$ cat src/rtl/r_exec_ctrl.sv
// r_exec_ctrl: multi-cycle controller for R-format ALU instructions.
// It accepts one instruction, reads its two source registers, runs the ALU
// and writes the result back. The sequence is IDLE -> DECODE -> EXEC -> WB,
// so a new instruction can be accepted every 4 cycles.
//
// Ports:
//   clk, reset             sole clock; synchronous active-high reset
//   instr_valid/ready      instruction handshake (ready only in IDLE)
//   instr                  opcode[31:26] rs[25:21] rt[20:16] rd[15:11] funct[5:0]
//   rf_raddr1/2, rf_rdata1/2  register-file read (rs, rt); data is combinational
//   ALUop, alu_a, alu_b    ALU request, registered, meaningful in EXEC
//   alu_result, alu_zero   ALU response, captured at the end of EXEC
//   rf_we, rf_waddr, rf_wdata  write-back, rf_we only in WB
//   done                   one-cycle completion pulse in WB
//   zero_flag, illegal     status of the completed instruction, held until next done
module r_exec_ctrl #(
    parameter int unsigned DATA_W = 32
) (
    input  logic              clk,
    input  logic              reset,
    input  logic              instr_valid,
    input  logic [31:0]       instr,
    output logic              instr_ready,
    output logic [4:0]        rf_raddr1,
    output logic [4:0]        rf_raddr2,
    input  logic [DATA_W-1:0] rf_rdata1,
    input  logic [DATA_W-1:0] rf_rdata2,
    output logic [2:0]        ALUop,
    output logic [DATA_W-1:0] alu_a,
    output logic [DATA_W-1:0] alu_b,
    input  logic [DATA_W-1:0] alu_result,
    input  logic              alu_zero,
    output logic              rf_we,
    output logic [4:0]        rf_waddr,
    output logic [DATA_W-1:0] rf_wdata,
    output logic              done,
    output logic              zero_flag,
    output logic              illegal
);

    typedef enum logic [1:0] {StIdle, StDecode, StExec, StWb} state_e;

    state_e state_q, state_d;

    // Fields of the accepted instruction still needed after IDLE.
    logic [5:0] opcode_q;
    logic [5:0] funct_q;
    logic [4:0] rd_q;

    logic [4:0]        raddr1_q, raddr2_q;
    logic [2:0]        aluop_q;
    logic [DATA_W-1:0] op1_q, op2_q;
    logic              ill_dec_q;
    logic [4:0]        waddr_q;
    logic [DATA_W-1:0] wdata_q;
    logic              we_q, done_q, zero_q, ill_q;

    logic [2:0] dec_aluop;
    logic       dec_illegal;

    // The shamt field is irrelevant to the supported operations.
    logic unused_shamt;
    assign unused_shamt = ^instr[10:6];

    // Next-state logic.
    always_comb begin
        state_d = state_q;
        unique case (state_q)
            StIdle:   if (instr_valid) state_d = StDecode;
            StDecode: state_d = StExec;
            StExec:   state_d = StWb;
            StWb:     state_d = StIdle;
            default:  state_d = StIdle;
        endcase
    end

    always_ff @(posedge clk) begin
        if (reset) state_q <= StIdle;
        else       state_q <= state_d;
    end

    // funct decode; an illegal instruction still runs as an ADD but never writes.
    always_comb begin
        dec_aluop   = 3'b000;
        dec_illegal = 1'b0;
        case (funct_q)
            6'h20:   dec_aluop = 3'b000;
            6'h22:   dec_aluop = 3'b001;
            6'h24:   dec_aluop = 3'b010;
            6'h25:   dec_aluop = 3'b011;
            6'h2A:   dec_aluop = 3'b100;
            default: dec_illegal = 1'b1;
        endcase
        if (opcode_q != 6'd0) begin
            dec_aluop   = 3'b000;
            dec_illegal = 1'b1;
        end
    end

    // Datapath registers, each loaded in exactly one state.
    always_ff @(posedge clk) begin
        if (reset) begin
            opcode_q  <= '0;
            funct_q   <= '0;
            rd_q      <= '0;
            raddr1_q  <= '0;
            raddr2_q  <= '0;
            aluop_q   <= '0;
            op1_q     <= '0;
            op2_q     <= '0;
            ill_dec_q <= 1'b0;
            waddr_q   <= '0;
            wdata_q   <= '0;
            we_q      <= 1'b0;
            done_q    <= 1'b0;
            zero_q    <= 1'b0;
            ill_q     <= 1'b0;
        end else begin
            we_q   <= 1'b0;
            done_q <= 1'b0;
            unique case (state_q)
                StIdle: begin
                    if (instr_valid) begin
                        opcode_q <= instr[31:26];
                        raddr1_q <= instr[25:21];
                        raddr2_q <= instr[20:16];
                        rd_q     <= instr[15:11];
                        funct_q  <= instr[5:0];
                    end
                end
                StDecode: begin
                    aluop_q   <= dec_aluop;
                    op1_q     <= rf_rdata1;
                    op2_q     <= rf_rdata2;
                    ill_dec_q <= dec_illegal;
                end
                StExec: begin
                    waddr_q <= rd_q;
                    wdata_q <= alu_result;
                    zero_q  <= alu_zero;
                    ill_q   <= ill_dec_q;
                    done_q  <= 1'b1;
                    we_q    <= !ill_dec_q && (rd_q != 5'd0);
                end
                default: ;
            endcase
        end
    end

    assign instr_ready = (state_q == StIdle);
    assign rf_raddr1   = raddr1_q;
    assign rf_raddr2   = raddr2_q;
    assign ALUop       = aluop_q;
    assign alu_a       = op1_q;
    assign alu_b       = op2_q;
    assign rf_waddr    = waddr_q;
    assign rf_wdata    = wdata_q;
    assign zero_flag   = zero_q;
    assign illegal     = ill_q;
    // A reset raised during WB suppresses the write and the completion pulse.
    assign rf_we       = we_q & ~reset;
    assign done        = done_q & ~reset;

endmodule
$ cat config.mk
export PLATFORM = ihp-sg13g2
export DESIGN_NAME = r_exec_ctrl
export DESIGN_NICKNAME = d
export VERILOG_FILES = /design/src/rtl/r_exec_ctrl.sv
export SDC_FILE = /design/constraint.sdc
export NUM_CORES = 1
export LEC_CHECK = 0
export BUFFER_PORTS_ARGS = -buffer_cell sg13g2_buf_4
export CORE_AREA = 25 25 191 194
export CTS_BUF_LIST = sg13g2_buf_2 sg13g2_buf_4 sg13g2_buf_8
export DETAILED_ROUTE_END_ITERATION = 10
export DIE_AREA = 0 0 216 219
export PLACE_DENSITY = 0.68
export SYNTH_ARGS = -nofsm -noshare
export SYNTH_HDL_FRONTEND = slang
export SYNTH_SLANG_ARGS = --single-unit
$ cat constraint.sdc
create_clock -name clk -period 1.5 [get_ports clk]
set_input_delay 0.3 -clock clk [delete_from_list [all_inputs] [get_ports clk]]
set_output_delay 0.3 -clock clk [all_outputs]
set_load 0.02 [all_outputs]
[After elaboration in Yosys (flattened, before gate mapping)]
Index checks and enable logic that the tools add are counted.
Widths: inputs -> output; s select.
Storage, ports and cells
  logic and storage cells: 44
  output and inout bits: 119
  flip-flop bits (word level): 138
Operators by class
  reduce and logical (&&, ||, !) cells: 8
  mux-type cells: 7
  equality and inequality tests: 9
  bitwise logic cells: 4
Operators by type and width (count)
  $eq 6x6->1 const B: 5
  $pmux 3 s4: 1
  $pmux 2 s4: 1
  $reduce_bool 6->1: 1
  $reduce_bool 5->1: 1
  $reduce_or 5->1: 1
  $eq 2x2->1 const B: 2
  $mux 1: 3
  $mux 3: 1
  $and 1x1->1: 2
  $eq 2x1->1 const B: 1
  $logic_not 2->1: 1
  $mux 2: 1
  $ne 2x2->1 const B: 1
  $not 1->1: 2
  $reduce_and 2->1: 1
  $reduce_or 2->1: 1
  $logic_and 1x1->1: 1
  $logic_not 1->1: 1

[Longest topological paths before layout]
Gate-level depths: netlist (run 1).
  depth in word-level cells: 4
  mapped depth: 7
  depth with buffers taken out: 4

[Least setup slack after synthesis (run 1)]
OpenSTA, ideal clock, no wires.
  path kind: input-to-output
  start point: input port reset
  end point: output port done
  path buffers: 2
  stages on the path: 3
  setup slack: 0.527 ns
  data arrival time: 0.673 ns
  required time: 1.200 ns
  path through: buf_2 > buf_1 > nor2b_1
On the way
  cells in the longest elaborated chain, start to end: 2
RTL lines
  from (decl): line 20  | input logic reset,
  $not 1->1: line 162  | assign done = done_q & ~reset;
  $and 1x1->1: line 162
  to (decl): line 36  | output logic done,
Every way passes these cells.

[Final worst setup path (run 1)]
  start point: register state_q[1]
  end point: register op2_q[26], in the netlist alu_b[26]
On the way
  cells in the longest elaborated chain, start to end: 1
RTL lines
  from (decl): line 43  | state_e state_q, state_d;
  from (signal assigned): line 78  | if (reset) state_q <= StIdle;
  from (signal assigned): line 79  | else state_q <= state_d;
  $eq 2x1->1: line 121  | unique case (state_q)
  to (signal assigned): line 134  | op2_q <= rf_rdata2;
  to (decl): line 52  | logic [DATA_W-1:0] op1_q, op2_q;
Every way passes these cells.
A chain may end at the register's enable or synchronous reset.

==> metrics.cfg, run 1 <==
[worst_setup_path]
rr_worst_depth = 6
cpMostUsedCell = buf_2
r2r_start = state_q[1]
crit_path_start_kind = flop
rrSetupSlack_ps = 320
crit_required_ps = 1660
worstSetupPathType = reg2reg
reg2reg_to = alu_b[26]
end_kind = flop
max_stage_delay_ps = 240
path_cells = nand2b_1 > buf_2 > buf_2 > buf_1 > nand2_1 > a21oi_1
cp_data_arrival_time_ps = 1340
cpMaxStageDelayCell = dfrbpq_1
path_max_fanout = 8

[synth]
synth_area_leaders = dfrbpq_1 63%, nand2_1 18%, a21oi_1 11%
synthMuxAreaShare = 0.00337
synth.yosys.seq_area_share = 0.628
synthSimpleGateAreaFrac = 0.203
ys_seq_elements = 138
syn_inst = 615
syn_area_per_cell_sq_um = 17.5
synthXorXnorAreaFrac = 0
synth_comb_area_leader = simple AND/OR/NAND/NOR gates
synth_compound_area_frac = 0.113
synth_top_area_share = 0.628
syn-cell-area_sq_um = 10800
yosysUniqueCellTypes = 22
yosysTopAreaCell = dfrbpq_1
ys.warnings.count = 1

[outcome]
violations = fanout limit
status = finished with violations

[final_layout]
n_antenna_cell = 0
syn_to_final_growth_pct = 53.4
drive_gt1_frac = 0.289
fin_cells = 1076
final_cell_mix = 264 x nand2_1, 245 x buf_4, 138 x dfrbpq_1, 138 x tiehi, 132 x a21oi_1
layout_commonest_cell = nand2_1
nets = 1200

[power]
power_mw = 9.77
p_leak_nw = 803
p_sw_mw = 1.70
swShare = 0.174
p_comb_frac = 0.090
p_per_area_nw_per_um2 = 592
internal_power_mw = 8.08
peakVddDrop_v = 0.0168
pwr-share-clk = 0.367
seqPwrFrac = 0.543

[floorplanning]
io_pins = 251
die_h_microns = 219
initial_core_util = 0.392
n_tap_cell = 0
rows = 44
die_area_sq_um = 47300
core_region_area_sq_um = 27500
die_x_microns = 216

[min_path]
hold-path-endpoint = rf_wdata[29]
hp-class = in2reg
hp-start = alu_result[29]
whs_path_depth = 3

[placement]
place.gp.congestion = 0.568
pre_cts_slack_ps = 327
dp_cells = 1017
port_buffers = 245
dpl.hpwl_mm = 22.3

[detailed_routing]
ant_nets = 0
drt-initial-drc-count = 158
via_per_inst = 4.77
drc = 0
detail_route.wl_per_cell_microns = 25.1
drt_pass1_iterations = 4
via_count = 5131
routed_wl_mm = 27.0

[sta]
finClkSkew_ps = 7.42
worstMarginPinSlew_ps = 242
final.setup.tns_ps = 0
fin_crit_ps = 1180
drv_fanout = 1
holdWs_ps = 164
slew_headroom = 0.904
grt_setup_unrepaired = no
slew_violations = 0
setup-violations-final = 0
max_freq_ghz = 0.850
finalHoldViolations = 0
period_share = 0.785
setup_ws_ps = 323

[clocking]
clock_latency_ps = 300
post_cts.repair.setup_buffers = 0
clock-root-buffer = buf_8
cts-resized-gates = 0
cts.sinks = 138
clockBufferDepth = 3
cts_buffers = 49
clk_pin_slew_worst_paths_ps = 30
cts_tree = done
htree_levels = 5
holdBufCountCts = 0

[grt]
antenna_found_initial = 0
grt_max_degree = 17
grt_usage = 0.0766
grt_pass1_wl_mm = 40.5
grt_pass1_vias = 5616
gr-total-overflow = 0

[job]
maxCapViolCount = 0

power by group through the flow:
stage          registers [mW]  logic, mW  clock network (mW)
2_1_floorplan            5.41      0.352                   0
3_3_place_gp             5.34      0.880                   0
3_5_place_dp             5.35      0.884                   0
4_1_cts                  5.31      0.888                3.66
5_1_grt                  5.32      0.966                3.85
6_report                 5.31      0.879                3.59
metrics by stage:
step | cell area (sq um) | util
after CTS | 16500 | 0.602
final | 16500 | 0.602
after detailed placement | 15300 | 0.558
after global placement | 15300 | 0.558
after floorplan | 11800 | -
after global routing | 16500 | 0.602
layer usage:
layer   track usage  routed length (microns)  vias up  part of all wire
Metal5            0                        0        -                 0
Metal4            0                      137        0            0.0051
Metal3        0.130                    12700       27              0.47
Metal2        0.181                    14200     2221              0.53
Metal1            -                        -     2883                 -
sequential cells by signal, indices dropped and copies added (netlist names):
name and count:
alu_a 32, ill_dec_q 1, rd_q 5, zero_flag 1, done_q 1, we_q 1
state_q 2, rf_wdata 32, alu_b 32, rf_raddr2 5, rf_raddr1 5, funct_q 6
ALUop 3, illegal 1, opcode_q 6, rf_waddr 5
logic make-up (layout without fill, tap and decap cells):
group,Yosys count,after routing
simple gates,291,291
mux,2,2
other cells,1,138
flops,138,138
buf+inv,49,373
compound gates,134,134
worst max-delay path, delay by kind of cell, from the launching register on:
family	cells	cell delay (ps)
flip-flops	1	240
buffers and inverters	3	410
AND/OR/NAND/NOR	2	280
AO/OA/AOI/OAI	1	100
area by class of cell:
type | instances | area, sq um
Fill cell | 1474 | 10900
Sequential cell | 138 | 6760
Timing Repair Buffer | 313 | 4100
Multi-Input combinational cell | 427 | 3440
Clock buffer | 49 | 1160
Tie cell | 138 | 1000
Clock inverter | 10 | 54.4
Inverter | 1 | 5.44
synthesized netlist by cell type, drive strengths merged:
| library cell | number |
|---|---|
| a21oi | 132 |
| and2 | 1 |
| buf | 48 |
| dfrbpq | 138 |
| inv | 1 |
| mux2 | 2 |
| nand2 | 264 |
| nand2b | 5 |
| nand4 | 1 |
| nor2 | 6 |
| nor2b | 6 |
| nor3 | 2 |
| nor4 | 4 |
| o21ai | 2 |
| or4 | 2 |
| tiehi | 1 |
how the worst max path moves through the flow:
stage | from | endpoint | slack (ps) | cells after the start
after floorplan | reset | done | 530 | 3
after global placement | state_q[0] | alu_b[18] | 350 | 5
after detailed placement | state_q[1] | alu_a[30] | 330 | 5
after CTS | state_q[1] | alu_b[26] | 290 | 6
after global routing | state_q[0] | alu_b[26] | 210 | 5
final | state_q[1] | alu_b[26] | 320 | 6
Power figures use the tool's default switching activity.
==> inputs of run 2 (changes only) <==
--- a/config.mk
+++ b/config.mk
@@ -10,7 +10,7 @@
 export CTS_BUF_LIST = sg13g2_buf_2 sg13g2_buf_4 sg13g2_buf_8
 export DETAILED_ROUTE_END_ITERATION = 10
 export DIE_AREA = 0 0 216 219
-export PLACE_DENSITY = 0.68
+export PLACE_DENSITY = 0.7
 export SYNTH_ARGS = -nofsm -noshare
 export SYNTH_HDL_FRONTEND = slang
 export SYNTH_SLANG_ARGS = --single-unit
==> constraint.sdc (replaced) <==
create_clock -name clk -period 1 [get_ports clk]
set_input_delay 0.2 -clock clk [delete_from_list [all_inputs] [get_ports clk]]
set_output_delay 0.2 -clock clk [all_outputs]
set_load 0.02 [all_outputs]
==> metrics.cfg, run 2 (same netlist as run 1, synthesis figures left out) <==
[placement]
pre_cts_slack_ps = -41.3
port_buffers = 245
dp_cells = 1031
place.gp.congestion = 0.577
dpl.hpwl_mm = 22.5

[detailed_routing]
drt_pass1_iterations = 4
via_per_inst = 4.86
metal4_length_microns = 136
routed_wl_mm = 27.4
metal3_wirelength_mm = 12.9
metal2_length_mm = 14.3
via_count = 5319
drc = 0
drt-initial-drc-count = 192
detail_route.wl_per_cell_microns = 25.1
ant_nets = 0

[floorplanning]
die_area_sq_um = 47300
initial_core_util = 0.392
core_region_area_sq_um = 27500
io_pins = 251
rows = 44
n_tap_cell = 0
die_x_microns = 216
die_h_microns = 219

[power]
peakVddDrop_v = 0.0101
p_per_area_nw_per_um2 = 871
power_mw = 14.8
p_leak_nw = 789

[final_layout]
num-fill-cells = 1403
layout_commonest_cell = nand2_1
final_cell_mix = 263 x nand2_1, 255 x buf_4, 138 x tiehi, 135 x dfrbpq_1, 129 x a21oi_1
regArea_sq_um = 6770
post-route-util = 0.620
fin_cells = 1094
drive_gt1_frac = 0.321
syn_to_final_growth_pct = 58.0
nets = 1218
n_antenna_cell = 0
multi_input_area_sq_um = 3470

[min_path]
whs_path_depth = 3
hold-path-endpoint = opcode_q[1]
hp-class = in2reg
hp-start = instr[27]

[sta]
finClkSkew_ps = 6.41
drv_fanout = 1
slew_violations = 0
grt_setup_unrepaired = yes
finalHoldViolations = 0
setup_ws_ps = 41.9
fin_crit_ps = 958
slew_headroom = 0.925
setup-violations-final = 0
max_freq_ghz = 1.04
period_share = 0.958
worstMarginPinSlew_ps = 187

[worst_setup_path]
max_stage_delay_ps = 200
crit_path_start_kind = flop
rr_worst_depth = 5
crit_required_ps = 800
critPathTopFamily = flip-flops
cp_data_arrival_time_ps = 760
cpMaxStageDelayCell = dfrbpq_2
reg2reg_to = ALUop[2]
worstSetupPathType = reg2out
r2r_start = opcode_q[4]
path_max_fanout = 4
path_buf_inv = 2
end_kind = output port
path_cells = buf_2 > nor2_2 > buf_8
rrSetupSlack_ps = 40

[grt]
gr-total-overflow = 0
grt_max_degree = 17
antenna_found_initial = 0
grt_pass1_wl_mm = 41.3
grt_pass1_vias = 5815
grt_usage = 0.0776

[outcome]
status = finished with violations
violations = fanout limit

[job]
maxCapViolCount = 0

[clocking]
cts_buffers = 49
clock-root-buffer = buf_8
clockBufferDepth = 3
clock_latency_ps = 300
htree_levels = 5
holdBufCountCts = 0
cts.sinks = 138
cts_tree = done
clk_pin_slew_worst_paths_ps = 20

==> run 2: cell count changes in the layout (fill, tap and decap cells not counted), sizes merged <==
cell,before,now
buf,362,380
==> run 2: report_power, final <==
group          internal, mW  switching [mW]
logic                 0.767           0.697
clock network          3.61            1.78
registers              7.86           0.108
==> run 2: layout make-up <==
type,instances,share of cell area
clock buffers,49,0.0679
tie cells,138,0.0589
multi-input cells,427,0.204
flip-flops and latches,138,0.398
repair buffers,331,0.268
inverters,1,0.000320
clock inverters,10,0.00320
==> run 2: tightest hold or removal path, cell delays in order <==
cell     delay, ps
buf_4           60
nand2_1         30
a21oi_1         40
==> run 2: timing repair <==
item                                    4_1_cts  5_1_grt
setup buffers                                 0        4
endpoints found under the setup margin       19       44
hold endpoints to repair                      0        0
pin swaps                                     0        6
gates resized for setup                       8       14
==> run 2: per-layer routing <==
layer,vias up,track usage,share of wire
Metal3,33,0.133,0.47
Metal1,2922,-,-
Metal4,0,0,0.0050
Metal5,-,0,0
Metal2,2364,0.182,0.52
==> run 2: how the worst max path moves through the flow <==
stage / from / end / slack [ps] / depth (start not counted)
after CTS: state_q[1] / instr_ready / 3 / 3
final: state_q[1] / instr_ready / 40 / 3
after floorplan: state_q[1] / funct_q[0] / 110 / 7
after global placement: state_q[0] / alu_b[7] / -7 / 5
after detailed placement: state_q[0] / alu_b[5] / -40 / 5
after global routing: state_q[1] / instr_ready / -30 / 3
==> run 2: metrics by stage <==
stage	TNS [ps]	cell area, sq um	hold WS (ps)
final	0	17000	67.6
after global routing	-59.3	17000	36.3
after CTS	0	16900	44.3
after detailed placement	-262	15700	281
after global placement	-21.9	15700	282
after floorplan	0	11800	253
==> inputs of run 3 (changes only) <==
--- a/config.mk
+++ b/config.mk
@@ -6,11 +6,11 @@
 export NUM_CORES = 1
 export LEC_CHECK = 0
 export BUFFER_PORTS_ARGS = -buffer_cell sg13g2_buf_4
-export CORE_AREA = 25 25 191 194
+export CORE_AREA = 25 25 180 183
 export CTS_BUF_LIST = sg13g2_buf_2 sg13g2_buf_4 sg13g2_buf_8
 export DETAILED_ROUTE_END_ITERATION = 10
-export DIE_AREA = 0 0 216 219
-export PLACE_DENSITY = 0.7
+export DIE_AREA = 0 0 205 208
+export PLACE_DENSITY = 0.81
 export SYNTH_ARGS = -nofsm -noshare
 export SYNTH_HDL_FRONTEND = slang
 export SYNTH_SLANG_ARGS = --single-unit
==> metrics.cfg, run 3 (same netlist as run 1, synthesis figures left out) <==
[worst_setup_path]
worstSetupPathType = reg2out
path_buf_inv = 2
critPathTopFamily = flip-flops
crit_required_ps = 800
cp_data_arrival_time_ps = 780
end_kind = output port
crit_path_start_kind = flop
max_stage_delay_ps = 200
path_max_fanout = 4
cpMaxStageDelayCell = dfrbpq_2
path_cells = nor2_2 > buf_1 > buf_8

[clocking]
htree_levels = 5
holdBufCountCts = 0
clockBufferDepth = 3
cts_buffers = 49
clock_latency_ps = 300
cts_tree = done
cts.sinks = 138
clock-root-buffer = buf_8
clk_pin_slew_worst_paths_ps = 30

[placement]
dpl.hpwl_mm = 22.5
dp_cells = 1031
place.gp.congestion = 0.584
place_area_sq_um = 15600
port_buffers = 245

[detailed_routing]
metal3_wirelength_mm = 12.3
via_count = 5319
metal4_length_microns = 191
metal2_length_mm = 15.0
detail_route.wl_per_cell_microns = 25.0
routed_wl_mm = 27.5
drc = 0
ant_nets = 0
drt_pass1_iterations = 4
drt-initial-drc-count = 167
via_per_inst = 4.84

[sta]
slew_headroom = 0.931
worstMarginPinSlew_ps = 174
grt_setup_unrepaired = yes
max_freq_ghz = 1.02
slew_violations = 0
fin_crit_ps = 976
finClkSkew_ps = 6.26
setup-violations-final = 0
drv_fanout = 1
period_share = 0.976
finalHoldViolations = 0

[power]
swShare = 0.174
p_comb_frac = 0.098
internal_power_mw = 12.2
peakVddDrop_v = 0.0117
p_leak_nw = 567
power_mw = 14.8
p_per_area_nw_per_um2 = 869
p_sw_mw = 2.57
pwr-share-clk = 0.363
seqPwrFrac = 0.539

[final_layout]
final_cell_mix = 263 x nand2_1, 249 x buf_4, 138 x tiehi, 134 x dfrbpq_1, 128 x a21oi_1
fin_cells = 1100
fin_area_sq_um = 17000
layout_commonest_cell = nand2_1
drive_gt1_frac = 0.320
n_antenna_cell = 0
nets = 1224
syn_to_final_growth_pct = 58.0

[grt]
grt_usage = 0.0861
antenna_found_initial = 0
grt_max_degree = 17
gr-total-overflow = 0
grt_pass1_vias = 5725
grt_pass1_wl_mm = 41.2

[min_path]
hp-class = in2reg

[floorplanning]
initial_core_util = 0.450
io_pins = 251
die_h_microns = 208
rows = 41
core_region_area_sq_um = 24000
die_x_microns = 205
die_area_sq_um = 42600
n_tap_cell = 0

[outcome]
violations = fanout limit
status = finished with violations

[job]
maxCapViolCount = 0

run 3: power groups by stage:
stage / Sequential, mW / Combinational [mW] / Clock (mW)
after floorplan: 8.12 / 0.528 / 0
after global placement: 8.01 / 1.38 / 0
final: 7.97 / 1.45 / 5.37
after global routing: 7.99 / 1.58 / 5.71
after CTS: 7.97 / 1.42 / 5.43
after detailed placement: 8.03 / 1.40 / 0
run 3: through the flow:
stage / setup WS [ps] / util / TNS [ps] / hold slack [ps]
4_1_cts: 3.15 / 0.704 / 0 / 50.8
3_5_place_dp: -45.6 / 0.651 / -305 / 287
6_report: 24.2 / 0.710 / 0 / 67.2
2_1_floorplan: 112 / - / 0 / 253
5_1_grt: -41.5 / 0.710 / -117 / 37.0
3_3_place_gp: 11.9 / 0.651 / 0 / 282
run 3: metal layers:
layer   vias to the layer above  share of wire  global-route usage
Metal5                        -        0.00080                   0
Metal4                        2         0.0070                   0
Metal3                       55           0.45               0.139
Metal2                     2330           0.54               0.214
Metal1                     2932              -                   -
run 3: final cells by class:
class | instances | area (sq um)
timing repair buffer | 337 | 4560
sequential | 138 | 6770
clock inverter | 10 | 54.4
tie | 138 | 1000
clock buffer | 49 | 1160
multi-input combinational | 427 | 3480
fill | 1150 | 6940
inverter | 1 | 5.44
run 3: worst reg2reg max path, stage by stage (launching register included):
cell      delay, ps
dfrbpq_2        180
nor4_2          140
nand4_1         110
buf_2           120
or4_1           170
o21ai_1          80
run 3: what timing repair did:
action / CTS / global route
endpoints found under the setup margin: 25 / 31
gates resized for setup: 3 / 25
pin swaps: 1 / 5
setup buffers: 5 / 5
run 3: worst paths after layout:
| path | start | endpoint | slack (ps) | depth (start not counted) |
|---|---|---|---|---|
| max | state_q[1] | instr_ready | 20 | 3 |
| max reg2reg | opcode_q[4] | ALUop[1] | 60 | 5 |
| min | rf_rdata2[7] | alu_b[7] | 70 | 3 |
| min reg2reg | ALUop[1] | ALUop[1] | 290 | 2 |
